This design was run with a modified .lib file in place of the original IHP SG13G2 PDK's. Gate delays, capacitances and power were changed (see the excerpt below), so these are not the results of the original IHP SG13G2. The PDK's .lef, .gds and wire RC files are unchanged.

==> src/rtl/riot_pkg.sv <==
// rtl/riot_pkg.sv - register map, bit positions, prescale table and channel state type
package riot_pkg;

    localparam logic [2:0] REG_CNT_LO    = 3'd0;
    localparam logic [2:0] REG_CNT_HI    = 3'd1;
    localparam logic [2:0] REG_CTRL      = 3'd2;
    localparam logic [2:0] REG_STATUS    = 3'd3;
    localparam logic [2:0] REG_EDGE_CTRL = 3'd4;
    localparam logic [2:0] REG_EDGE_STAT = 3'd5;

    localparam int CTRL_IRQ_EN  = 2;
    localparam int CTRL_RELOAD  = 3;
    localparam int CTRL_START   = 4;
    localparam int STAT_EXPIRED = 0;
    localparam int EDGE_POL     = 0;
    localparam int EDGE_IRQ_EN  = 1;
    localparam int EDGE_FLAG    = 0;

    localparam logic [1:0] PS_1    = 2'd0;
    localparam logic [1:0] PS_8    = 2'd1;
    localparam logic [1:0] PS_64   = 2'd2;
    localparam logic [1:0] PS_1024 = 2'd3;

    localparam int unsigned PS_DIV [4] = '{1, 8, 64, 1024};

    typedef enum logic [1:0] {IDLE, RUN, FAST} tmr_state_t;

    // Terminal prescaler value (div-1) for a prescale encoding.
    function automatic logic [9:0] ps_last(input logic [1:0] ps);
        logic [9:0] r;
        case (ps)
            PS_1:    r = 10'(PS_DIV[0] - 1);
            PS_8:    r = 10'(PS_DIV[1] - 1);
            PS_64:   r = 10'(PS_DIV[2] - 1);
            PS_1024: r = 10'(PS_DIV[3] - 1);
            default: r = 10'd0;
        endcase
        return r;
    endfunction

endpackage

==> src/rtl/riot_timer_bank_if.sv <==
// rtl/riot_timer_bank_if.sv - chip bus for the timer bank
// Signals: enable (block select), we_n (1=read 0=write), A {channel, reg}, DI write data,
// DO registered read data, OE read-data valid.
interface riot_timer_bank_if #(parameter int AW = 4) ();
    logic          enable;
    logic          we_n;
    logic [AW-1:0] A;
    logic [7:0]    DI;
    logic [7:0]    DO;
    logic          OE;

    modport master (output enable, we_n, A, DI, input DO, OE);
    modport slave  (input enable, we_n, A, DI, output DO, OE);
endinterface

==> src/rtl/riot_timer_ch.sv <==
// rtl/riot_timer_ch.sv - one interval timer channel: stage, count, ctrl, prescaler, FSM
// Ports: clk/rst; sel (this channel, regs 0..3, bus enabled), we_n, reg_idx, di from the bus;
// rd_data is the combinational register read value; expired and irq_en feed the irq OR.
module riot_timer_ch
    import riot_pkg::*;
#(
    parameter int WIDTH = 8
) (
    input  logic       clk,
    input  logic       rst,
    input  logic       sel,
    input  logic       we_n,
    input  logic [1:0] reg_idx,
    input  logic [7:0] di,
    output logic [7:0] rd_data,
    output logic       expired,
    output logic       irq_en
);

    tmr_state_t       state, state_n;
    logic [WIDTH-1:0] count, count_n;
    logic [WIDTH-1:0] stage, stage_n;
    logic [9:0]       psc, psc_n;
    logic [1:0]       ps;
    logic             reload;
    logic             running;
    logic             tick;
    logic             exp_set;
    logic [7:0]       cnt_hi;

    logic wr, wr_lo, ctrl_wr, start_wr, stat_w1c;
    assign wr       = sel & ~we_n;
    assign wr_lo    = wr & ({1'b0, reg_idx} == REG_CNT_LO);
    assign ctrl_wr  = wr & ({1'b0, reg_idx} == REG_CTRL);
    assign start_wr = ctrl_wr & di[CTRL_START];
    assign stat_w1c = wr & ({1'b0, reg_idx} == REG_STATUS) & di[STAT_EXPIRED];
    assign running  = (state != IDLE);

    generate
        if (WIDTH == 16) begin : g_w16
            logic       wr_hi;
            logic       rd_lo;
            logic [7:0] hi_latch;
            assign wr_hi = wr & ({1'b0, reg_idx} == REG_CNT_HI);
            assign rd_lo = sel & we_n & ({1'b0, reg_idx} == REG_CNT_LO);
            always_comb begin
                stage_n = stage;
                if (wr_lo) stage_n[7:0]  = di;
                if (wr_hi) stage_n[15:8] = di;
            end
            // A low-byte read freezes the high byte so LO/HI form a coherent pair.
            always_ff @(posedge clk or posedge rst) begin
                if (rst)        hi_latch <= 8'h00;
                else if (rd_lo) hi_latch <= count[15:8];
            end
            assign cnt_hi = hi_latch;
        end else begin : g_w8
            always_comb begin
                stage_n = stage;
                if (wr_lo) stage_n = di;
            end
            assign cnt_hi = 8'h00;
        end
    endgenerate

    always_comb begin
        state_n = state;
        count_n = count;
        psc_n   = psc;
        exp_set = 1'b0;
        tick    = (psc >= ps_last(ps));
        case (state)
            IDLE: ;
            RUN: begin
                psc_n = tick ? 10'd0 : psc + 10'd1;
                if (tick) begin
                    if (count != '0) begin
                        count_n = count - 1'b1;
                    end else begin
                        exp_set = 1'b1;
                        if (reload) begin
                            count_n = stage;
                        end else begin
                            count_n = '1;
                            state_n = FAST;
                        end
                    end
                end
            end
            FAST: count_n = count - 1'b1;
            default: state_n = IDLE;
        endcase
        // A start overrides whatever the running channel would have done this edge.
        if (start_wr) begin
            count_n = stage;
            psc_n   = 10'd0;
            state_n = RUN;
            exp_set = 1'b0;
        end
    end

    always_ff @(posedge clk or posedge rst) begin
        if (rst) begin
            state   <= IDLE;
            count   <= '0;
            stage   <= '0;
            psc     <= 10'd0;
            ps      <= 2'd0;
            irq_en  <= 1'b0;
            reload  <= 1'b0;
            expired <= 1'b0;
        end else begin
            state   <= state_n;
            count   <= count_n;
            stage   <= stage_n;
            psc     <= psc_n;
            expired <= exp_set | (expired & ~stat_w1c);
            if (ctrl_wr) begin
                ps     <= di[1:0];
                irq_en <= di[CTRL_IRQ_EN];
                reload <= di[CTRL_RELOAD];
            end
        end
    end

    always_comb begin
        rd_data = 8'h00;
        case (reg_idx)
            2'd0:    rd_data = count[7:0];
            2'd1:    rd_data = cnt_hi;
            2'd2:    rd_data = {4'b0000, reload, irq_en, ps};
            default: rd_data = {6'b000000, running, expired};
        endcase
    end

endmodule

==> src/rtl/riot_timer_bank.sv <==
// rtl/riot_timer_bank.sv - NUM_CH interval timers plus edge detector on the chip bus
// Ports: phi2 clock, rst async active-high, bus (slave: enable/we_n/A/DI in, DO/OE out),
// edge_in synchronised pin, irq combined request, irq_en {edge irq_en, channel irq_en}.
module riot_timer_bank
    import riot_pkg::*;
#(
    parameter int NUM_CH = 2,
    parameter int WIDTH  = 8
) (
    input  logic                 phi2,
    input  logic                 rst,
    riot_timer_bank_if.slave     bus,
    input  logic                 edge_in,
    output logic                 irq,
    output logic [NUM_CH:0]      irq_en
);

    localparam int CHW   = (NUM_CH > 1) ? $clog2(NUM_CH) : 1;
    localparam int NSLOT = 1 << CHW;

    logic [CHW-1:0] chan;
    logic [2:0]     reg_idx;
    logic           rd, wr, glob;

    assign chan    = bus.A[CHW+2:3];
    assign reg_idx = bus.A[2:0];
    assign rd      = bus.enable & bus.we_n;
    assign wr      = bus.enable & ~bus.we_n;
    assign glob    = (chan == '0);

    // Unpopulated channel slots read as zero, so the read mux can index by chan directly.
    logic [7:0]        slot_rd [NSLOT];
    logic [NUM_CH-1:0] ch_exp, ch_ie;

    for (genvar i = 0; i < NSLOT; i++) begin : g_slot
        if (i < NUM_CH) begin : g_ch
            riot_timer_ch #(.WIDTH(WIDTH)) u_ch (
                .clk     (phi2),
                .rst     (rst),
                .sel     (bus.enable & ~reg_idx[2] & (chan == CHW'(i))),
                .we_n    (bus.we_n),
                .reg_idx (reg_idx[1:0]),
                .di      (bus.DI),
                .rd_data (slot_rd[i]),
                .expired (ch_exp[i]),
                .irq_en  (ch_ie[i])
            );
        end else begin : g_empty
            assign slot_rd[i] = 8'h00;
        end
    end

    logic edge_pol, edge_ie, edge_flag, edge_prev;
    logic edge_evt, edge_ctrl_wr, edge_w1c;

    assign edge_ctrl_wr = wr & glob & (reg_idx == REG_EDGE_CTRL);
    assign edge_w1c     = wr & glob & (reg_idx == REG_EDGE_STAT) & bus.DI[EDGE_FLAG];
    assign edge_evt     = edge_pol ? (~edge_prev & edge_in) : (edge_prev & ~edge_in);

    always_ff @(posedge phi2 or posedge rst) begin
        if (rst) begin
            edge_prev <= 1'b0;
            edge_flag <= 1'b0;
            edge_pol  <= 1'b0;
            edge_ie   <= 1'b0;
        end else begin
            edge_prev <= edge_in;
            edge_flag <= edge_evt | (edge_flag & ~edge_w1c);
            if (edge_ctrl_wr) begin
                edge_pol <= bus.DI[EDGE_POL];
                edge_ie  <= bus.DI[EDGE_IRQ_EN];
            end
        end
    end

    logic [7:0] rd_mux;
    always_comb begin
        rd_mux = 8'h00;
        if (!reg_idx[2])
            rd_mux = slot_rd[chan];
        else if (glob && reg_idx == REG_EDGE_CTRL)
            rd_mux = {6'b000000, edge_ie, edge_pol};
        else if (glob && reg_idx == REG_EDGE_STAT)
            rd_mux = {7'b0000000, edge_flag};
    end

    always_ff @(posedge phi2 or posedge rst) begin
        if (rst) begin
            bus.DO <= 8'h00;
            bus.OE <= 1'b0;
        end else begin
            bus.DO <= rd ? rd_mux : 8'h00;
            bus.OE <= rd;
        end
    end

    assign irq_en = {edge_ie, ch_ie};
    assign irq    = (|(ch_exp & ch_ie)) | (edge_flag & edge_ie);

endmodule

==> src/flat_wrapper.sv <==
// flat-port wrapper written by rule: the top's interface ports become plain ports
module riot_timer_bank_flat import riot_pkg::*;
#(
    parameter int NUM_CH = 2,
    parameter int WIDTH  = 8
)
  (phi2, rst, edge_in, irq, irq_en, bus_enable, bus_we_n, bus_A, bus_DI, bus_DO, bus_OE);
  riot_timer_bank_if #(.AW(4)) bus_i ();
  input  logic phi2;
  input  logic rst;
  input  logic edge_in;
  output logic irq;
  output logic [NUM_CH:0] irq_en;
  input wire logic [$bits(bus_i.enable)-1:0] bus_enable;
  input wire logic [$bits(bus_i.we_n)-1:0] bus_we_n;
  input wire logic [$bits(bus_i.A)-1:0] bus_A;
  input wire logic [$bits(bus_i.DI)-1:0] bus_DI;
  output wire logic [$bits(bus_i.DO)-1:0] bus_DO;
  output wire logic [$bits(bus_i.OE)-1:0] bus_OE;
  assign bus_i.enable = bus_enable;
  assign bus_i.we_n = bus_we_n;
  assign bus_i.A = bus_A;
  assign bus_i.DI = bus_DI;
  assign bus_DO = bus_i.DO;
  assign bus_OE = bus_i.OE;
  riot_timer_bank #(.NUM_CH(NUM_CH), .WIDTH(WIDTH)) u_core (.phi2(phi2), .rst(rst), .bus(bus_i), .edge_in(edge_in), .irq(irq), .irq_en(irq_en));
endmodule
==> config.mk <==
export PLATFORM = ihp-sg13g2
export DESIGN_NAME = riot_timer_bank_flat
export DESIGN_NICKNAME = d
export VERILOG_FILES = /design/src/rtl/riot_pkg.sv /design/src/rtl/riot_timer_bank_if.sv /design/src/rtl/riot_timer_ch.sv /design/src/rtl/riot_timer_bank.sv /design/src/flat_wrapper.sv
export SDC_FILE = /design/constraint.sdc
export NUM_CORES = 1
export LEC_CHECK = 0
export ABC_AREA = 1
export ABC_CLOCK_PERIOD_IN_PS = 1300
export BUFFER_PORTS_ARGS = -buffer_cell sg13g2_buf_2
export CAP_MARGIN = 10
export CORE_MARGIN = 18
export CORE_UTILIZATION = 54
export DETAILED_ROUTE_END_ITERATION = 16
export LIB_FILES = /design/modified/sg13g2_stdcell_typ_1p20V_25C.lib
export PLACE_DENSITY = 0.78
export SLEW_MARGIN = 20
export SYNTH_ARGS = -nofsm -noshare
export SYNTH_HDL_FRONTEND = slang
export SYNTH_SLANG_ARGS = --single-unit
export TNS_END_PERCENT = 20
==> constraint.sdc <==
create_clock -name phi2 -period 1.3 [get_ports phi2]
set_clock_uncertainty 0.1 [all_clocks]
set_input_delay 0.195 -clock phi2 [delete_from_list [all_inputs] [get_ports phi2]]
set_output_delay 0.195 -clock phi2 [all_outputs]
set_load 0.02 [all_outputs]
==> ihp-sg13g2_excerpts/config.mk <==
# Some lines of ihp-sg13g2/config.mk
# The design's config.mk overrides what is set with ?=.
export DONT_USE_CELLS += \
sg13g2_lgcp_1 \
sg13g2_sighold \
sg13g2_slgcp_1 \
sg13g2_dfrbp_2
export MIN_ROUTING_LAYER    ?= Metal2
export MAX_ROUTING_LAYER    ?= Metal5
==> ihp-sg13g2_excerpts/tech.lef <==
# Some lines of ihp-sg13g2/lef/sg13g2_tech.lef
LAYER Metal1
  TYPE ROUTING ;
  DIRECTION HORIZONTAL ;
  PITCH 0.42 ;
  WIDTH 0.16 ;
END Metal1
LAYER Metal2
  TYPE ROUTING ;
  DIRECTION VERTICAL ;
  PITCH 0.48 ;
  WIDTH 0.20 ;
END Metal2
LAYER Metal3
  TYPE ROUTING ;
  DIRECTION HORIZONTAL ;
  PITCH 0.42 ;
  WIDTH 0.20 ;
END Metal3
LAYER Metal4
  TYPE ROUTING ;
  DIRECTION VERTICAL ;
  PITCH 0.48 ;
  WIDTH 0.20 ;
END Metal4
LAYER Metal5
  TYPE ROUTING ;
  DIRECTION HORIZONTAL ;
  PITCH 0.42 ;
  WIDTH 0.20 ;
END Metal5
# Some lines of ihp-sg13g2/lef/sg13g2_stdcell.lef
SITE CoreSite
  CLASS CORE ;
  SIZE 0.48 BY 3.78 ;
END CoreSite
==> ihp-sg13g2_excerpts/setRC.tcl <==
# Some lines of ihp-sg13g2/setRC.tcl
# kohm/um and pF/um, for estimates until the routed wires are extracted.
set_layer_rc -layer Metal2 -resistance 2.53519E-03 -capacitance 1.69121E-04
set_layer_rc -layer Metal3 -resistance 1.54329E-03 -capacitance 1.82832E-04
set_layer_rc -layer Metal4 -resistance 6.31424E-04 -capacitance 1.66454E-04
set_layer_rc -layer Metal5 -resistance 6.84051E-04 -capacitance 8.57431E-05
set_wire_rc -signal -resistance 2.07259E-03 -capacitance 1.73072E-04
set_wire_rc -clock -resistance 2.48603E-03 -capacitance 1.44812E-04
==> ihp-sg13g2_excerpts/modified/cells.lib <==
/* Modified .lib (not the original IHP SG13G2 values) */
/* Excerpt of the modified library that the flow read. Cells: for some kinds of gate, the type with
   the most total area after synthesis of run 1. Some cells of the worst setup path after synthesis
   of run 1 are included. Delay tables are given for some arcs of that path, cut to the rows and
   columns near its slews and loads. Further tables are examples, with their first few index points
   only. Other cells, attributes and tables are omitted. */
/* /design/modified/sg13g2_stdcell_typ_1p20V_25C.lib (modified) */
library (sg13g2_stdcell_typ_1p20V_25C) {
  delay_model : table_lookup;
  capacitive_load_unit (1,pf);
  leakage_power_unit : "1pW";
  time_unit : "1ns";
  voltage_unit : "1V";
  nom_voltage : 1.2;
  power_lut_template (POWER_7x7ds1) {
    variable_1 : input_transition_time;
    variable_2 : total_output_net_capacitance;
  }
  lu_table_template (TIMING_DELAY_7x7ds1) {
    variable_1 : input_net_transition;
    variable_2 : total_output_net_capacitance;
  }
  power_lut_template (passive_POWER_7x1ds1) {
    variable_1 : input_transition_time;
  }
  cell (sg13g2_a21oi_1) {
    area : 9.072;
    cell_leakage_power : 68.6862;
    pin (Y) {
      direction : "output";
      function : "!((A1*A2)+B1)";
      timing () {
        related_pin : "A1";
        timing_sense : negative_unate;
        timing_type : combinational;
        cell_rise (TIMING_DELAY_7x7ds1) {
          index_1 ("0.0186, 0.0966, 0.174");
          index_2 ("0.001, 0.0234, 0.039");
          values ( \
            "0.0511321, 0.194786, 0.292922", \
            "0.0791861, 0.230167, 0.328765", \
            "0.0945429, 0.259913, 0.359765" \
          );
        }
      }
    }
    pin (A1) {
      direction : "input";
      capacitance : 0.00235086;
    }
    pin (A2) {
      direction : "input";
      capacitance : 0.0023786;
    }
    pin (B1) {
      direction : "input";
      capacitance : 0.00224507;
    }
  }
  cell (sg13g2_and2_1) {
    area : 9.072;
    cell_leakage_power : 59.1723;
    pin (X) {
      direction : "output";
      function : "(A*B)";
      timing () {
        related_pin : "A";
        timing_sense : positive_unate;
        timing_type : combinational;
        cell_rise (TIMING_DELAY_7x7ds1) {
          index_1 ("0.0186, 0.0966");
          index_2 ("0.001, 0.0234");
          values ( \
            "0.051712, 0.105364", \
            "0.07682, 0.131231" \
          );
        }
      }
    }
    pin (A) {
      direction : "input";
      capacitance : 0.00289852;
    }
    pin (B) {
      direction : "input";
      capacitance : 0.00289118;
    }
  }
  cell (sg13g2_buf_8) {
    area : 23.5872;
    cell_leakage_power : 380.98;
    pin (X) {
      direction : "output";
      function : "A";
      timing () {
        related_pin : "A";
        timing_sense : positive_unate;
        timing_type : combinational;
        cell_fall (TIMING_DELAY_7x7ds1) {
          index_1 ("0.0186, 0.0966");
          index_2 ("0.001, 0.1872, 0.312");
          values ( \
            "0.0516935, 0.105439, 0.134728", \
            "0.0821624, 0.1369, 0.166238" \
          );
        }
      }
    }
    pin (A) {
      direction : "input";
      capacitance : 0.0077092;
    }
  }
  cell (sg13g2_dfrbpq_1) {
    area : 48.9888;
    cell_leakage_power : 367.572;
    pin (Q) {
      direction : "output";
      function : "IQ";
      timing () {
        related_pin : "CLK";
        timing_sense : non_unate;
        timing_type : rising_edge;
        cell_rise (TIMING_DELAY_7x7ds1) {
          index_1 ("0.0186, 0.0966, 0.174");
          index_2 ("0.001, 0.0234, 0.039");
          values ( \
            "0.123486, 0.175029, 0.209249", \
            "0.153168, 0.205165, 0.239476", \
            "0.173446, 0.225348, 0.25965" \
          );
        }
      }
    }
    pin (CLK) {
      direction : "input";
      capacitance : 0.00252041;
      internal_power () {
        rise_power (passive_POWER_7x1ds1) {
          index_1 ("0.0186, 0.0966");
          values ( \
            "0.0167911, 0.016204" \
          );
        }
      }
    }
    pin (D) {
      direction : "input";
      capacitance : 0.00129185;
    }
    pin (RESET_B) {
      direction : "input";
      capacitance : 0.00462886;
    }
    ff (IQ,IQN) {
      clear : "RESET_B'";
      clocked_on : "CLK";
      next_state : "D";
    }
  }
  cell (sg13g2_inv_1) {
    area : 5.4432;
    cell_leakage_power : 28.3514;
    pin (Y) {
      direction : "output";
      function : "!(A)";
    }
    pin (A) {
      direction : "input";
      capacitance : 0.00326889;
    }
  }
  cell (sg13g2_inv_2) {
    area : 7.2576;
    pin (Y) {
      direction : "output";
      function : "!(A)";
      timing () {
        related_pin : "A";
        timing_sense : negative_unate;
        timing_type : combinational;
        cell_rise (TIMING_DELAY_7x7ds1) {
          index_1 ("0.0186, 0.0966");
          index_2 ("0.001, 0.0468");
          values ( \
            "0.0146631, 0.0691277", \
            "0.0276041, 0.103907" \
          );
        }
      }
    }
    pin (A) {
      direction : "input";
      capacitance : 0.00646936;
    }
  }
  cell (sg13g2_mux2_1) {
    area : 18.144;
    cell_leakage_power : 123.169;
    pin (X) {
      direction : "output";
      function : "(!S*A0)+(S*A1)";
      timing () {
        related_pin : "A0";
        timing_sense : positive_unate;
        timing_type : combinational;
        cell_rise (TIMING_DELAY_7x7ds1) {
          index_1 ("0.0186, 0.0966");
          index_2 ("0.001, 0.0234");
          values ( \
            "0.074652, 0.141382", \
            "0.108209, 0.175254" \
          );
        }
      }
    }
    pin (A0) {
      direction : "input";
      capacitance : 0.00241908;
    }
    pin (A1) {
      direction : "input";
      capacitance : 0.00250961;
    }
    pin (S) {
      direction : "input";
      capacitance : 0.00439377;
    }
  }
  cell (sg13g2_nand2_1) {
    area : 7.2576;
    cell_leakage_power : 37.373;
    pin (Y) {
      direction : "output";
      function : "!(A*B)";
      internal_power () {
        related_pin : "B";
        rise_power (POWER_7x7ds1) {
          index_1 ("0.0186, 0.0966");
          index_2 ("0.001, 0.0234");
          values ( \
            "0.00212915, 0.00229019", \
            "0.00196264, 0.0021416" \
          );
        }
      }
    }
    pin (A) {
      direction : "input";
      capacitance : 0.00328996;
    }
    pin (B) {
      direction : "input";
      capacitance : 0.00339506;
    }
  }
  cell (sg13g2_nand2_2) {
    area : 10.8864;
    pin (Y) {
      direction : "output";
      function : "!(A*B)";
      timing () {
        related_pin : "A";
        timing_sense : negative_unate;
        timing_type : combinational;
        cell_rise (TIMING_DELAY_7x7ds1) {
          index_1 ("0.0186, 0.0966, 0.174");
          index_2 ("0.001, 0.0468, 0.078");
          values ( \
            "0.0171736, 0.0728222, 0.109255", \
            "0.0327364, 0.108656, 0.146353", \
            "0.040256, 0.136889, 0.179049" \
          );
        }
      }
      timing () {
        related_pin : "B";
        timing_sense : negative_unate;
        timing_type : combinational;
        cell_fall (TIMING_DELAY_7x7ds1) {
          index_1 ("0.0186, 0.0966, 0.174");
          index_2 ("0.001, 0.0468");
          values ( \
            "0.0281734, 0.111875", \
            "0.0481786, 0.142929", \
            "0.0594101, 0.169431" \
          );
        }
      }
    }
    pin (A) {
      direction : "input";
      capacitance : 0.00637445;
    }
    pin (B) {
      direction : "input";
      capacitance : 0.00651297;
    }
  }
  cell (sg13g2_nor2_1) {
    area : 7.2576;
    cell_leakage_power : 33.9986;
    pin (Y) {
      direction : "output";
      function : "!(A+B)";
      internal_power () {
        related_pin : "B";
        rise_power (POWER_7x7ds1) {
          index_1 ("0.0186, 0.0966");
          index_2 ("0.001, 0.0234, 0.039");
          values ( \
            "0.00272673, 0.00323673, 0.0032398", \
            "0.0026249, 0.00292754, 0.0029709" \
          );
        }
      }
    }
    pin (A) {
      direction : "input";
      capacitance : 0.00228051;
    }
    pin (B) {
      direction : "input";
      capacitance : 0.00218929;
    }
  }
  cell (sg13g2_nor2b_2) {
    area : 12.7008;
    pin (Y) {
      direction : "output";
      function : "!(A+!B_N)";
      timing () {
        related_pin : "A";
        timing_sense : negative_unate;
        timing_type : combinational;
        cell_fall (TIMING_DELAY_7x7ds1) {
          index_1 ("0.0186, 0.0966");
          index_2 ("0.001, 0.0468");
          values ( \
            "0.0162423, 0.0617316", \
            "0.0318294, 0.0991537" \
          );
        }
      }
    }
    pin (A) {
      direction : "input";
      capacitance : 0.00425374;
    }
    pin (B_N) {
      direction : "input";
      capacitance : 0.00201035;
    }
  }
  cell (sg13g2_nor3_2) {
    area : 16.3296;
    pin (Y) {
      direction : "output";
      function : "!(A+B+C)";
      timing () {
        related_pin : "C";
        timing_sense : negative_unate;
        timing_type : combinational;
        cell_rise (TIMING_DELAY_7x7ds1) {
          index_1 ("0.0966, 0.174");
          index_2 ("0.001, 0.0468");
          values ( \
            "0.0563172, 0.2291", \
            "0.0678708, 0.253893" \
          );
        }
      }
    }
    pin (A) {
      direction : "input";
      capacitance : 0.00431977;
    }
    pin (B) {
      direction : "input";
      capacitance : 0.00431385;
    }
    pin (C) {
      direction : "input";
      capacitance : 0.00417889;
    }
  }
  cell (sg13g2_o21ai_1) {
    area : 9.072;
    cell_leakage_power : 56.988;
    pin (Y) {
      direction : "output";
      function : "!((A1+A2)*B1)";
      timing () {
        related_pin : "A1";
        timing_sense : negative_unate;
        timing_type : combinational;
        cell_rise (TIMING_DELAY_7x7ds1) {
          index_1 ("0.0186, 0.0966, 0.174");
          index_2 ("0.001, 0.0234, 0.039");
          values ( \
            "0.0507995, 0.169957, 0.251548", \
            "0.0724647, 0.194584, 0.276391", \
            "0.0865518, 0.215661, 0.297767" \
          );
        }
      }
    }
    pin (A1) {
      direction : "input";
      capacitance : 0.00320297;
    }
    pin (A2) {
      direction : "input";
      capacitance : 0.00317357;
    }
    pin (B1) {
      direction : "input";
      capacitance : 0.00304915;
    }
  }
  cell (sg13g2_or2_1) {
    area : 9.072;
    cell_leakage_power : 97.6607;
    pin (X) {
      direction : "output";
      function : "(A+B)";
      timing () {
        related_pin : "A";
        timing_sense : positive_unate;
        timing_type : combinational;
        cell_rise (TIMING_DELAY_7x7ds1) {
          index_1 ("0.0186, 0.0966");
          index_2 ("0.001, 0.0234, 0.039");
          values ( \
            "0.038893, 0.0844153, 0.114384", \
            "0.064536, 0.110419, 0.140425" \
          );
        }
      }
    }
    pin (A) {
      direction : "input";
      capacitance : 0.001975;
    }
    pin (B) {
      direction : "input";
      capacitance : 0.0018377;
    }
  }
  cell (sg13g2_xnor2_1) {
    area : 14.5152;
    cell_leakage_power : 136.337;
    pin (Y) {
      direction : "output";
      function : "!(A^B)";
      timing () {
        related_pin : "A";
        timing_sense : non_unate;
        timing_type : combinational;
        cell_rise (TIMING_DELAY_7x7ds1) {
          index_1 ("0.0186, 0.0966");
          index_2 ("0.001, 0.0234");
          values ( \
            "0.0397092, 0.136083", \
            "0.0598146, 0.159566" \
          );
        }
      }
    }
    pin (A) {
      direction : "input";
      capacitance : 0.0053407;
    }
    pin (B) {
      direction : "input";
      capacitance : 0.00483389;
    }
  }
}
Results with the modified .lib:
* The excerpt's cells in the synthesized netlist of run 1
** Cells by type
- dfrbpq_1 :: count 79, area 3870.1 sq um
- nand2_1 :: count 70, area 508.0 sq um
- nor2_1 :: count 61, area 442.7 sq um
- o21ai_1 :: count 47, area 426.4 sq um
- inv_1 :: count 56, area 304.8 sq um
- a21oi_1 :: count 22, area 199.6 sq um
- buf_8 :: count 7, area 165.1 sq um
- nor3_2 :: count 7, area 114.3 sq um
- mux2_1 :: count 5, area 90.7 sq um
- nand2_2 :: count 5, area 54.4 sq um
- inv_2 :: count 6, area 43.5 sq um
- nor2b_2 :: count 3, area 38.1 sq um
- and2_1 :: count 4, area 36.3 sq um
- xnor2_1 :: count 2, area 29.0 sq um
- or2_1 :: count 1, area 9.1 sq um
- other types (19) :: count 144, area 1438.7 sq um
- total :: count 519, area 7771.0 sq um

* Worst setup path after synthesis of run 1, arc by arc
No wires, ideal clock.
** Start of the path
- Path kind :: in2reg
- Arrival at the input port :: 0.1950 ns
** Arcs
- buf_4 :: pins A->X, transitions fall->fall, input transition 0.0000 ns, fanout 7, load capacitance 0.0200 pF, arc delay 0.0546 ns
- inv_2 :: pins A->Y, transitions fall->rise, input transition 0.0243 ns, fanout 4, load capacitance 0.0129 pF, arc delay 0.0301 ns
- nand3_1 :: pins C->Y, transitions rise->fall, input transition 0.0281 ns, fanout 4, load capacitance 0.0113 pF, arc delay 0.1033 ns
- nor3_2 :: pins C->Y, transitions fall->rise, input transition 0.0992 ns, fanout 1, load capacitance 0.0078 pF, arc delay 0.0826 ns
- buf_8 :: pins A->X, transitions rise->rise, input transition 0.0782 ns, fanout 7, load capacitance 0.0275 pF, arc delay 0.0781 ns
- nor2_2 :: pins B->Y, transitions rise->fall, input transition 0.0244 ns, fanout 3, load capacitance 0.0169 pF, arc delay 0.0340 ns
- inv_4 :: pins A->Y, transitions fall->rise, input transition 0.0374 ns, fanout 9, load capacitance 0.0281 pF, arc delay 0.0344 ns
- nor2b_2 :: pins B_N->Y, transitions rise->rise, input transition 0.0320 ns, fanout 3, load capacitance 0.0156 pF, arc delay 0.1038 ns
- nor2b_2 :: pins A->Y, transitions rise->fall, input transition 0.0674 ns, fanout 1, load capacitance 0.0076 pF, arc delay 0.0345 ns
- buf_8 :: pins A->X, transitions fall->fall, input transition 0.0244 ns, fanout 8, load capacitance 0.0371 pF, arc delay 0.0644 ns
- nand2_2 :: pins A->Y, transitions fall->rise, input transition 0.0242 ns, fanout 1, load capacitance 0.0068 pF, arc delay 0.0255 ns
- nand2_2 :: pins B->Y, transitions rise->fall, input transition 0.0271 ns, fanout 1, load capacitance 0.0013 pF, arc delay 0.0309 ns
** At the end point
- Data arrival time :: 0.8713 ns
- Required time :: 1.1058 ns
- Setup slack :: 0.2346 ns

Results with the modified .lib:
==> results of run 1 <==
[power groups by stage]
stage                     clock network, mW  logic (mW)  registers [mW]
final                                  1.74        1.71            6.54
after global routing                   1.86        1.91            6.61
after CTS                              1.77        1.68            6.55
after detailed placement                  0        1.65            6.58
after global placement                    0        1.59            6.55
after floorplan                           0        1.41            6.45
[sequential cells by signal, indices dropped and copies added (netlist names), 2 cells and up]
signal / cells
u_core.bus.DO: 8
u_core.g_slot.g_ch.u_ch.count: 16
u_core.g_slot.g_ch.u_ch.expired: 2
u_core.g_slot.g_ch.u_ch.irq_en: 2
u_core.g_slot.g_ch.u_ch.ps: 4
u_core.g_slot.g_ch.u_ch.psc: 20
u_core.g_slot.g_ch.u_ch.reload: 2
u_core.g_slot.g_ch.u_ch.stage: 16
u_core.g_slot.g_ch.u_ch.state: 4
[cell usage in the layout, fill, tap and decap left out, types with 20 or more instances in the layout]
cell       n
o21ai_1   47
nor2b_1   20
nand2_1   70
nand3_1   31
nor2_1    61
nor3_1    29
nor2_2    21
a21oi_1   22
buf_2     37
inv_1     55
dfrbpq_1  79
buf_1     35
[logic make-up after synthesis]
kind of cell | Yosys count | synth area share
AO/OA/AOI/OAI | 79 | 0.09758
multiplexers | 5 | 0.01167
flip-flops | 79 | 0.4980
buffers and inverters | 82 | 0.07985
XOR/XNOR | 2 | 0.003736
AND/OR/NAND/NOR | 272 | 0.3091
[critical path, delay by kind of cell]
family / cells / cell delay [ns]
simple gates: 6 / 0.52
buf+inv: 7 / 0.59
[worst max-delay path by stage]
stage	cells after the start	end	startpoint
finish	13	u_core.g_slot[0].g_ch.u_ch.psc[8]	bus_enable
global route	13	u_core.g_slot[0].g_ch.u_ch.psc[8]	bus_enable
CTS	11	u_core.g_slot[0].g_ch.u_ch.psc[9]	bus_enable
detailed placement	10	u_core.g_slot[0].g_ch.u_ch.psc[9]	bus_A[1]
global placement	10	u_core.g_slot[0].g_ch.u_ch.psc[9]	bus_A[1]
floorplan	12	u_core.g_slot[0].g_ch.u_ch.count[6]	bus_A[2]
[final cells by class]
class	instances	area [sq um]	area share
flip-flops and latches	79	3870	0.4414
multi-input cells	358	3280	0.3742
clock buffers	18	401.0	0.04574
repair buffers	87	854.6	0.09748
inverters	63	361.1	0.04118
[per-layer routing]
layer / up-vias / global-route usage / routed length, um
Metal5: - / 0 / 2
Metal4: 2 / 0.001513 / 774
Metal3: 126 / 0.1121 / 5310
Metal2: 1672 / 0.2230 / 7673
Metal1: 1929 / - / -
[what timing repair did]
action | 4_1_cts | 5_1_grt
setup endpoints to repair | 0 | 17
hold endpoints to repair | 12 | 1
hold buffers | 12 | 1
gates resized for setup | 0 | 7
setup buffers | 0 | 6
==> impl_metrics.py, run 1 <==
metrics = {
    "pwr": {
        "combPwrFrac": 0.171,
        "clock_power_share": 0.174,
        "power.leakage_nw": 217.7,
        "switching_share": 0.1759,
        "p_int_mw": 8.232,
        "total_power_mw": 9.990,
        "power_frac_seq": 0.654,
        "ir_drop_v": 0.02053,
        "power_density_nw_per_um2": 1140,
        "netSwitchingPower_mw": 1.758,
    },
    "layout": {
        "final_cell_area_sq_um": 8767,
        "final_cells": 605,
        "area_growth_pct": 12.82,
        "n_fill_cell": 706,
        "finalNetCount": 623,
        "final_util": 0.6260,
        "diodes": 0,
        "layout-drive-gt1-share": 0.1769,
    },
    "placed_design": {
        "numPortBuffers": 29,
        "dp_slack_ns": 0.02212,
        "dp_cells": 568,
        "placed_area_sq_um": 8067,
        "dp_hpwl_um": 10630,
        "routabilityCongestion": 0.4541,
    },
    "clock_tree": {
        "cts_tree": "built",
        "cts_sinks": 79,
        "cts.clk_slew.worst_paths_ns": 0.03,
        "clkLatencyLatePin_ns": 0.25,
        "root_buffer": "buf_4",
        "cts_htree_levels": 4,
        "clk_path_buf_depth": 2,
        "cts_buffers": 17,
    },
    "critical_path": {
        "endpoint_kind": "flop",
        "critical_path_required_ns": 1.37,
        "r2r-start": "u_core.g_slot[1].g_ch.u_ch.ps[0]",
        "worstPathCellList": "dlygate4sd3_1 -> buf_2 -> inv_2 -> nor2_2 -> nand3_1 -> nor3_2 -> nor2_2 -> inv_4 -> buf_4 -> nand3_1 -> buf_1 -> inv_1 -> nor3_1",
        "reg2reg_slack_ns": 0.17,
        "slowest_delay_ns": 0.30,
        "path_class": "in -> reg",
        "crit_path_start_kind": "input pin",
        "reg2reg_depth": 11,
        "crit_arrival_ns": 1.32,
        "worstPathMaxFanout": 8,
        "crit_path_top_delay_cell": "dlygate4sd3_1",
        "r2r-end": "u_core.g_slot[1].g_ch.u_ch.count[2]",
    },
    "routing": {
        "ant_nets": 0,
        "drcViolationCount": 0,
        "num_vias": 3729,
        "wl_per_cell_um": 22.74,
        "drt-vias-per-instance": 6.164,
        "drt-pass1-iter-count": 4,
        "drt_iter0_drc": 351,
        "finalWirelength_um": 13760,
    },
    "floorplan": {
        "dieArea_sq_um": 24320,
        "die_height_um": 156.0,
        "core_area_sq_um": 14010,
        "tapCellCount": 0,
        "row_count": 31,
        "dieWidth_um": 156.0,
        "io_pins": 30,
        "initial_core_util": 0.5549,
    },
    "logic_synthesis": {
        "syn_nets": 536,
        "synth_top_cell_by_area": "dfrbpq_1",
        "synth-seq-cells": 79,
        "ys_warn_count": 1,
        "yosys_most_used_dff": "dfrbpq_1",
        "syn_area_sq_um": 7771,
        "synth_top_area_share": 0.4980,
        "ys_top_cells_by_count": "79 x dfrbpq_1, 70 x nand2_1, 61 x nor2_1",
        "yosysMostFrequentCell": "dfrbpq_1",
        "syn_inst": 519,
        "synthTopCellsByArea": "dfrbpq_1 50%, nand2_1 6.5%, nor2_1 5.7%",
        "ys_seq_area_frac": 0.4980,
        "syn_avg_cell_area_sq_um": 14.97,
        "ys_types": 34,
    },
    "global_route": {
        "grt_pass1_wl_um": 22360,
        "grtUsageTotal": 0.08080,
        "grt-ovfl-total": 0,
        "grt_pass1_vias": 3549,
        "antenna_found_initial": 0,
        "grt_max_degree": 17,
    },
    "sta": {
        "finalSetupViolations": 0,
        "fin_setup_tns_ns": 0,
        "worst_slew_pin_slew_ns": 0.2418,
        "timing.final.crit_share": 0.9612,
        "relSlewSlack": 0.9036,
        "hold_viol": 0,
        "fin_crit_ns": 1.250,
        "setup_ws_ns": 0.05039,
        "max_freq_mhz": 800.2,
        "drv_fanout": 1,
        "hold_ws_ns": 0.03185,
        "slew_violations": 0,
        "rsz0062_at_grt": "yes",
    },
    "hold_path": {
        "min_path_type": "in -> async",
    },
    "run_status": {
        "outcome": "finished with violations",
        "violations": "fanout limit",
    },
    "run": {
        "cap_violations": 0,
    },
}
Note: power is estimated with default switching activity, not from simulation.
==> run 2, diff against run 1 <==
--- a/config.mk
+++ b/config.mk
@@ -12,6 +12,7 @@
 export CORE_MARGIN = 18
 export CORE_UTILIZATION = 54
 export DETAILED_ROUTE_END_ITERATION = 16
+export HOLD_SLACK_MARGIN = 0.05
 export LIB_FILES = /design/modified/sg13g2_stdcell_typ_1p20V_25C.lib
 export PLACE_DENSITY = 0.78
 export SLEW_MARGIN = 20
==> constraint.sdc (replaced) <==
create_clock -name phi2 -period 1.3 [get_ports phi2]
set_clock_uncertainty 0.1 [all_clocks]
set_input_delay 0.26 -clock phi2 [delete_from_list [all_inputs] [get_ports phi2]]
set_output_delay 0.26 -clock phi2 [all_outputs]
set_load 0.02 [all_outputs]
Results with the modified .lib:
==> run 2 against run 1 <==
Effect of this change:
- the flow still finishes with violations (fanout limit)
- sequential power is essentially flat
- worst hold slack improved by 0.027 ns
- power decreased by 0.24%
==> impl_metrics.py, run 2 (synthesized netlist as in run 1, its figures left out) <==
metrics = {
    "run_status": {
        "outcome": "finished with violations",
        "violations": "fanout limit",
    },
    "global_route": {
        "grt-ovfl-total": 0,
        "grt_pass1_wl_um": 22050,
        "antenna_found_initial": 0,
        "grtUsageTotal": 0.07944,
        "grt_max_degree": 17,
        "grt_pass1_vias": 3560,
    },
    "floorplan": {
        "die_height_um": 156.0,
        "tapCellCount": 0,
        "core_area_sq_um": 14010,
        "dieArea_sq_um": 24320,
        "dieWidth_um": 156.0,
        "row_count": 31,
        "initial_core_util": 0.5549,
        "io_pins": 30,
    },
    "clock_tree": {
        "cts_buffers": 17,
        "cts_sinks": 79,
        "cts_htree_levels": 4,
        "clk_path_buf_depth": 2,
        "cts_tree": "built",
        "root_buffer": "buf_4",
        "clkLatencyLatePin_ns": 0.25,
        "cts.clk_slew.worst_paths_ns": 0.02,
    },
    "pwr": {
        "power.leakage_nw": 216.0,
        "power_density_nw_per_um2": 1144,
        "total_power_mw": 9.966,
        "ir_drop_v": 0.01090,
    },
    "critical_path": {
        "path_class": "in -> reg",
        "crit_family": "buffers and inverters",
        "worstPathCellList": "dlygate4sd3_1 -> buf_4 -> inv_2 -> nand3_1 -> nor3_2 -> nor2_2 -> inv_4 -> nor2b_2 -> buf_4 -> o21ai_1 -> nand2_2",
        "crit_top_cell": "buf_4",
        "slowest_delay_ns": 0.31,
        "critical_path_buf_inv_count": 5,
        "crit_path_start_kind": "input pin",
        "crit_arrival_ns": 1.35,
        "critical_path_required_ns": 1.36,
        "endpoint_kind": "flop",
        "worstPathMaxFanout": 8,
        "crit_path_top_delay_cell": "dlygate4sd3_1",
        "reg2reg_slack_ns": 0.17,
    },
    "routing": {
        "wl_metal3_um": 5162,
        "metal4_length_um": 982,
        "ant_nets": 0,
        "drt-pass1-iter-count": 4,
        "wl_metal2_um": 7454,
        "finalWirelength_um": 13600,
        "num_vias": 3620,
        "wl_per_cell_um": 22.74,
        "drcViolationCount": 0,
        "drt_iter0_drc": 311,
        "drt-vias-per-instance": 6.054,
    },
    "sta": {
        "fin_crit_ns": 1.293,
        "fin_setup_tns_ns": 0,
        "worst_slew_pin_slew_ns": 0.2640,
        "slew_violations": 0,
        "max_freq_mhz": 773.5,
        "drv_fanout": 1,
        "relSlewSlack": 0.8947,
        "finalSetupViolations": 0,
        "timing.final.crit_share": 0.9945,
        "hold_viol": 0,
    },
    "layout": {
        "multi_input_comb_area_sq_um": 3291,
        "final_cells": 598,
        "layout_common_cells": "79 x dfrbpq_1, 70 x nand2_1, 61 x nor2_1, 55 x inv_1, 47 x o21ai_1",
        "largest_register_ffs": 20,
        "area_growth_pct": 12.14,
        "final_common_cell": "dfrbpq_1",
        "diodes": 0,
        "regMostFlops": "u_core.g_slot.g_ch.u_ch.psc",
        "layout-drive-gt1-share": 0.1873,
        "reg.largest.list": "u_core.g_slot.g_ch.u_ch.psc (20), u_core.g_slot.g_ch.u_ch.count (16), u_core.g_slot.g_ch.u_ch.stage (16)",
        "n_fill_cell": 742,
        "regArea_sq_um": 3870,
        "finalNetCount": 616,
    },
    "placed_design": {
        "dp_cells": 565,
        "routabilityCongestion": 0.4538,
        "dp_hpwl_um": 10530,
        "numPortBuffers": 29,
    },
    "hold_path": {
        "min_path_type": "in -> reg",
    },
    "run": {
        "cap_violations": 0,
    },
}
run 2: through the flow:
| stage | hold WS [ns] | cell area [sq um] | setup WS [ns] | utilization |
|---|---|---|---|---|
| after floorplan | 0.1102 | 7773 | 0.1696 | - |
| after global placement | 0.1241 | 8089 | 0.07301 | 0.5775 |
| after detailed placement | 0.1284 | 8089 | 0.02358 | 0.5775 |
| after CTS | 0.05323 | 8620 | 0.004659 | 0.6155 |
| after global routing | 0.05287 | 8715 | -0.05958 | 0.6222 |
| final | 0.05856 | 8715 | 0.007098 | 0.6222 |
run 2: area by class of cell:
type / count / share of cell area
timing repair buffer: 80 / 0.09078
sequential: 79 / 0.4441
multi-input combinational: 358 / 0.3777
clock buffer: 18 / 0.04601
inverter: 63 / 0.04143
run 2: worst paths after layout:
kind	start	to	depth (start not counted)
min	bus_DI[4]	u_core.g_slot[1].g_ch.u_ch.stage[4]	3
max in group asynchronous	rst	u_core.g_slot[0].g_ch.u_ch.stage[0]	4
min reg2reg	u_core.g_slot[1].g_ch.u_ch.expired	u_core.g_slot[1].g_ch.u_ch.expired	2
max reg2reg	u_core.g_slot[0].g_ch.u_ch.count[1]	u_core.g_slot[0].g_ch.u_ch.state[1]	10
max	bus_A[2]	u_core.g_slot[0].g_ch.u_ch.count[6]	11
min in group asynchronous	rst	u_core.edge_ie	2
run 2: what timing repair did:
action / CTS / global route
gates resized for setup: 0 / 7
hold buffers: 8 / 0
endpoints found under the hold margin: 6 / 0
setup endpoints to repair: 0 / 24
setup buffers: 0 / 7
run 2: tightest hold or removal path, delay by kind of cell:
kind	cells	cell delay [ns]
buffers and inverters	1	0.05
AND/OR/NAND/NOR	1	0.03
AO/OA/AOI/OAI	1	0.03
run 2: report_power, final:
part,switching [mW],internal (mW),total (mW)
clock,0.566,1.17,1.73
sequential,0.315,6.21,6.53
combinational,0.857,0.851,1.71
run 2: layer usage:
layer | global-route usage | part of all wire | vias up
Metal2 | 0.2163 | 0.55 | 1573
Metal1 | - | - | 1913
Metal5 | 0 | 0 | -
Metal4 | 0.003971 | 0.072 | 0
Metal3 | 0.1105 | 0.38 | 134
==> run 3, diff against run 2 <==
--- a/config.mk
+++ b/config.mk
@@ -8,13 +8,15 @@
 export ABC_AREA = 1
 export ABC_CLOCK_PERIOD_IN_PS = 1300
 export BUFFER_PORTS_ARGS = -buffer_cell sg13g2_buf_2
-export CAP_MARGIN = 10
+export CAP_MARGIN = 20
+export CELL_PAD_IN_SITES_DETAIL_PLACEMENT = 2
+export CELL_PAD_IN_SITES_GLOBAL_PLACEMENT = 2
 export CORE_MARGIN = 18
-export CORE_UTILIZATION = 54
+export CORE_UTILIZATION = 36
 export DETAILED_ROUTE_END_ITERATION = 16
 export HOLD_SLACK_MARGIN = 0.05
 export LIB_FILES = /design/modified/sg13g2_stdcell_typ_1p20V_25C.lib
-export PLACE_DENSITY = 0.78
+export PLACE_DENSITY_LB_ADDON = 0.1
 export SLEW_MARGIN = 20
 export SYNTH_ARGS = -nofsm -noshare
 export SYNTH_HDL_FRONTEND = slang
Results with the modified .lib:
==> run 3 against run 2 <==
Effect of this change:
- the run still ends with fanout limit unresolved
- setup slack better by 0.098 ns
- critical path depth is 1 lower
- via count is 0.75% lower
- power is 14% higher
- combinational power is 2% higher
- cell count is 0.84% lower
- utilization is 20 points lower
- sequential power hardly changed
- critical path type is now reg -> reg
- largest power group unchanged
- highest routed layer unchanged
==> impl_metrics.py, run 3 (synthesized netlist as in run 1, its figures left out) <==
metrics = {
    "pwr": {
        "power_density_nw_per_um2": 1271,
        "ir_drop_v": 0.01918,
        "power.leakage_nw": 449.5,
    },
    "routing": {
        "drt_iter0_drc": 156,
        "drt-pass1-iter-count": 4,
        "drcViolationCount": 0,
        "wl_metal3_um": 6859,
        "wl_per_cell_um": 28.49,
        "finalWirelength_um": 16900,
        "drt-vias-per-instance": 6.059,
        "ant_nets": 0,
        "topRoutingLayerUsed": "Metal4",
        "wl_metal2_um": 9807,
        "num_vias": 3593,
        "metal4_length_um": 230,
    },
    "sta": {
        "slew_violations": 0,
        "relSlewSlack": 0.9054,
        "fin_crit_ns": 1.195,
        "setup_ws_ns": 0.1051,
        "worst_slew_pin_slew_ns": 0.2372,
        "timing.final.crit_share": 0.9191,
        "max_freq_mhz": 836.9,
        "drv_fanout": 1,
        "finalSetupViolations": 0,
        "fin_setup_tns_ns": 0,
        "hold_viol": 0,
    },
    "layout": {
        "regMostFlops": "u_core.g_slot.g_ch.u_ch.psc",
        "diodes": 0,
        "area_growth_pct": 14.87,
        "largest_register_ffs": 20,
        "layout-drive-gt1-share": 0.1788,
        "finalNetCount": 611,
        "reg.largest.list": "u_core.g_slot.g_ch.u_ch.psc (20), u_core.g_slot.g_ch.u_ch.count (16), u_core.g_slot.g_ch.u_ch.stage (16)",
        "n_fill_cell": 1420,
        "layout_common_cells": "79 x dfrbpq_1, 70 x nand2_1, 61 x nor2_1, 55 x inv_1, 47 x o21ai_1",
        "final_common_cell": "dfrbpq_1",
    },
    "global_route": {
        "antenna_found_initial": 0,
        "grt-ovfl-total": 0,
        "grt_pass1_wl_um": 26720,
        "grt_max_degree": 17,
        "grt_pass1_vias": 3919,
        "grtUsageTotal": 0.07105,
    },
    "critical_path": {
        "path_class": "reg -> reg",
        "critical_path_required_ns": 1.33,
        "r2r-start": "u_core.g_slot[1].g_ch.u_ch.count[1]",
        "endpoint_kind": "flop",
        "crit_arrival_ns": 1.22,
        "cp-startpoint": "u_core.g_slot[1].g_ch.u_ch.count[1]",
        "worstPathMaxFanout": 6,
        "crit_path_start_kind": "flop",
    },
    "floorplan": {
        "io_pins": 30,
        "core_area_sq_um": 21030,
        "initial_core_util": 0.3695,
        "row_count": 38,
        "dieArea_sq_um": 33460,
        "dieWidth_um": 182.9,
        "die_height_um": 182.9,
        "tapCellCount": 0,
    },
    "clock_tree": {
        "root_buffer": "buf_8",
        "cts.clk_slew.worst_paths_ns": 0.02,
        "clk_path_buf_depth": 2,
        "cts_sinks": 79,
        "cts_resized": 0,
        "cts_tree": "built",
        "cts_buffers": 17,
        "clkLatencyLatePin_ns": 0.22,
        "cts_htree_levels": 4,
    },
    "run": {
        "cap_violations": 0,
    },
    "run_status": {
        "violations": "fanout limit",
        "outcome": "finished with violations",
    },
    "hold_path": {
        "min_path_type": "in -> reg",
        "hold_path_startpoint": "bus_DI[7]",
    },
    "placed_design": {
        "routabilityCongestion": 0.4488,
        "dp_hpwl_um": 13370,
        "dp_slack_ns": -0.004267,
        "numPortBuffers": 29,
    },
}
run 3: cell count changes in the layout (fill, tap and decap cells not counted), sizes merged:
| cell | delta |
|---|---|
| dlygate4sd3 | -7 |
| buf | +2 |
run 3: power breakdown:
group,switching (mW),internal [mW],total [mW]
logic,0.917,0.829,1.75
clock network,0.744,2.30,3.04
registers,0.340,6.22,6.56
total,2.00,9.34,11.3
run 3: final timing paths:
kind / end / slack [ns] / cells past startpoint
max reg2reg: u_core.g_slot[1].g_ch.u_ch.count[0] / 0.11 / 10
max in group asynchronous: u_core.g_slot[1].g_ch.u_ch.psc[8] / 0.63 / 4
min: u_core.g_slot[0].g_ch.u_ch.stage[7] / 0.08 / 3
min in group asynchronous: u_core.bus.DO[0] / 0.13 / 2
min reg2reg: u_core.g_slot[0].g_ch.u_ch.stage[7] / 0.13 / 2
max: u_core.g_slot[1].g_ch.u_ch.count[0] / 0.11 / 10
run 3: through the flow:
step           total power [mW]  hold WS, ns  area, sq um  std cells    util
6_report                  11.35      0.07736         8927        593  0.4245
5_1_grt                   11.78      0.06430         8927        593  0.4245
4_1_cts                   11.44      0.06143         8912        591  0.4238
3_5_place_dp              8.336       0.1305         8138        572  0.3870
3_3_place_gp              8.258       0.1291         8138        572  0.3870
2_1_floorplan             7.861       0.1102         7773        519       -
run 3: area by class of cell:
| cell class | instances | area, sq um | share of cell area |
|---|---|---|---|
| Inverter | 63 | 361.1 | 0.04045 |
| Multi-Input combinational cell | 358 | 3280 | 0.3675 |
| Sequential cell | 79 | 3870 | 0.4335 |
| Timing Repair Buffer | 75 | 656.8 | 0.07358 |
| Clock buffer | 18 | 758.4 | 0.08496 |
run 3: layer usage:
metal	up-vias	track usage
Metal3	39	0.1021
Metal5	-	0
Metal1	1906	-
Metal4	0	0
Metal2	1648	0.1929
run 3: timing repair:
| action | in CTS | in global routing |
|---|---|---|
| setup endpoints to repair | 0 | 5 |
| hold endpoints to repair | 1 | 0 |
| setup buffers | 0 | 2 |
| hold buffers | 1 | 0 |
run 3: critical path, cell delays in order (launching register included):
cell,delay (ns)
dfrbpq_1,0.19
nor2_2,0.08
nand2b_2,0.06
nor2_2,0.06
nand2b_2,0.08
nor4_2,0.16
nor2_1,0.09
nor2_2,0.13
nand2_1,0.07
nand2_1,0.04
o21ai_1,0.04
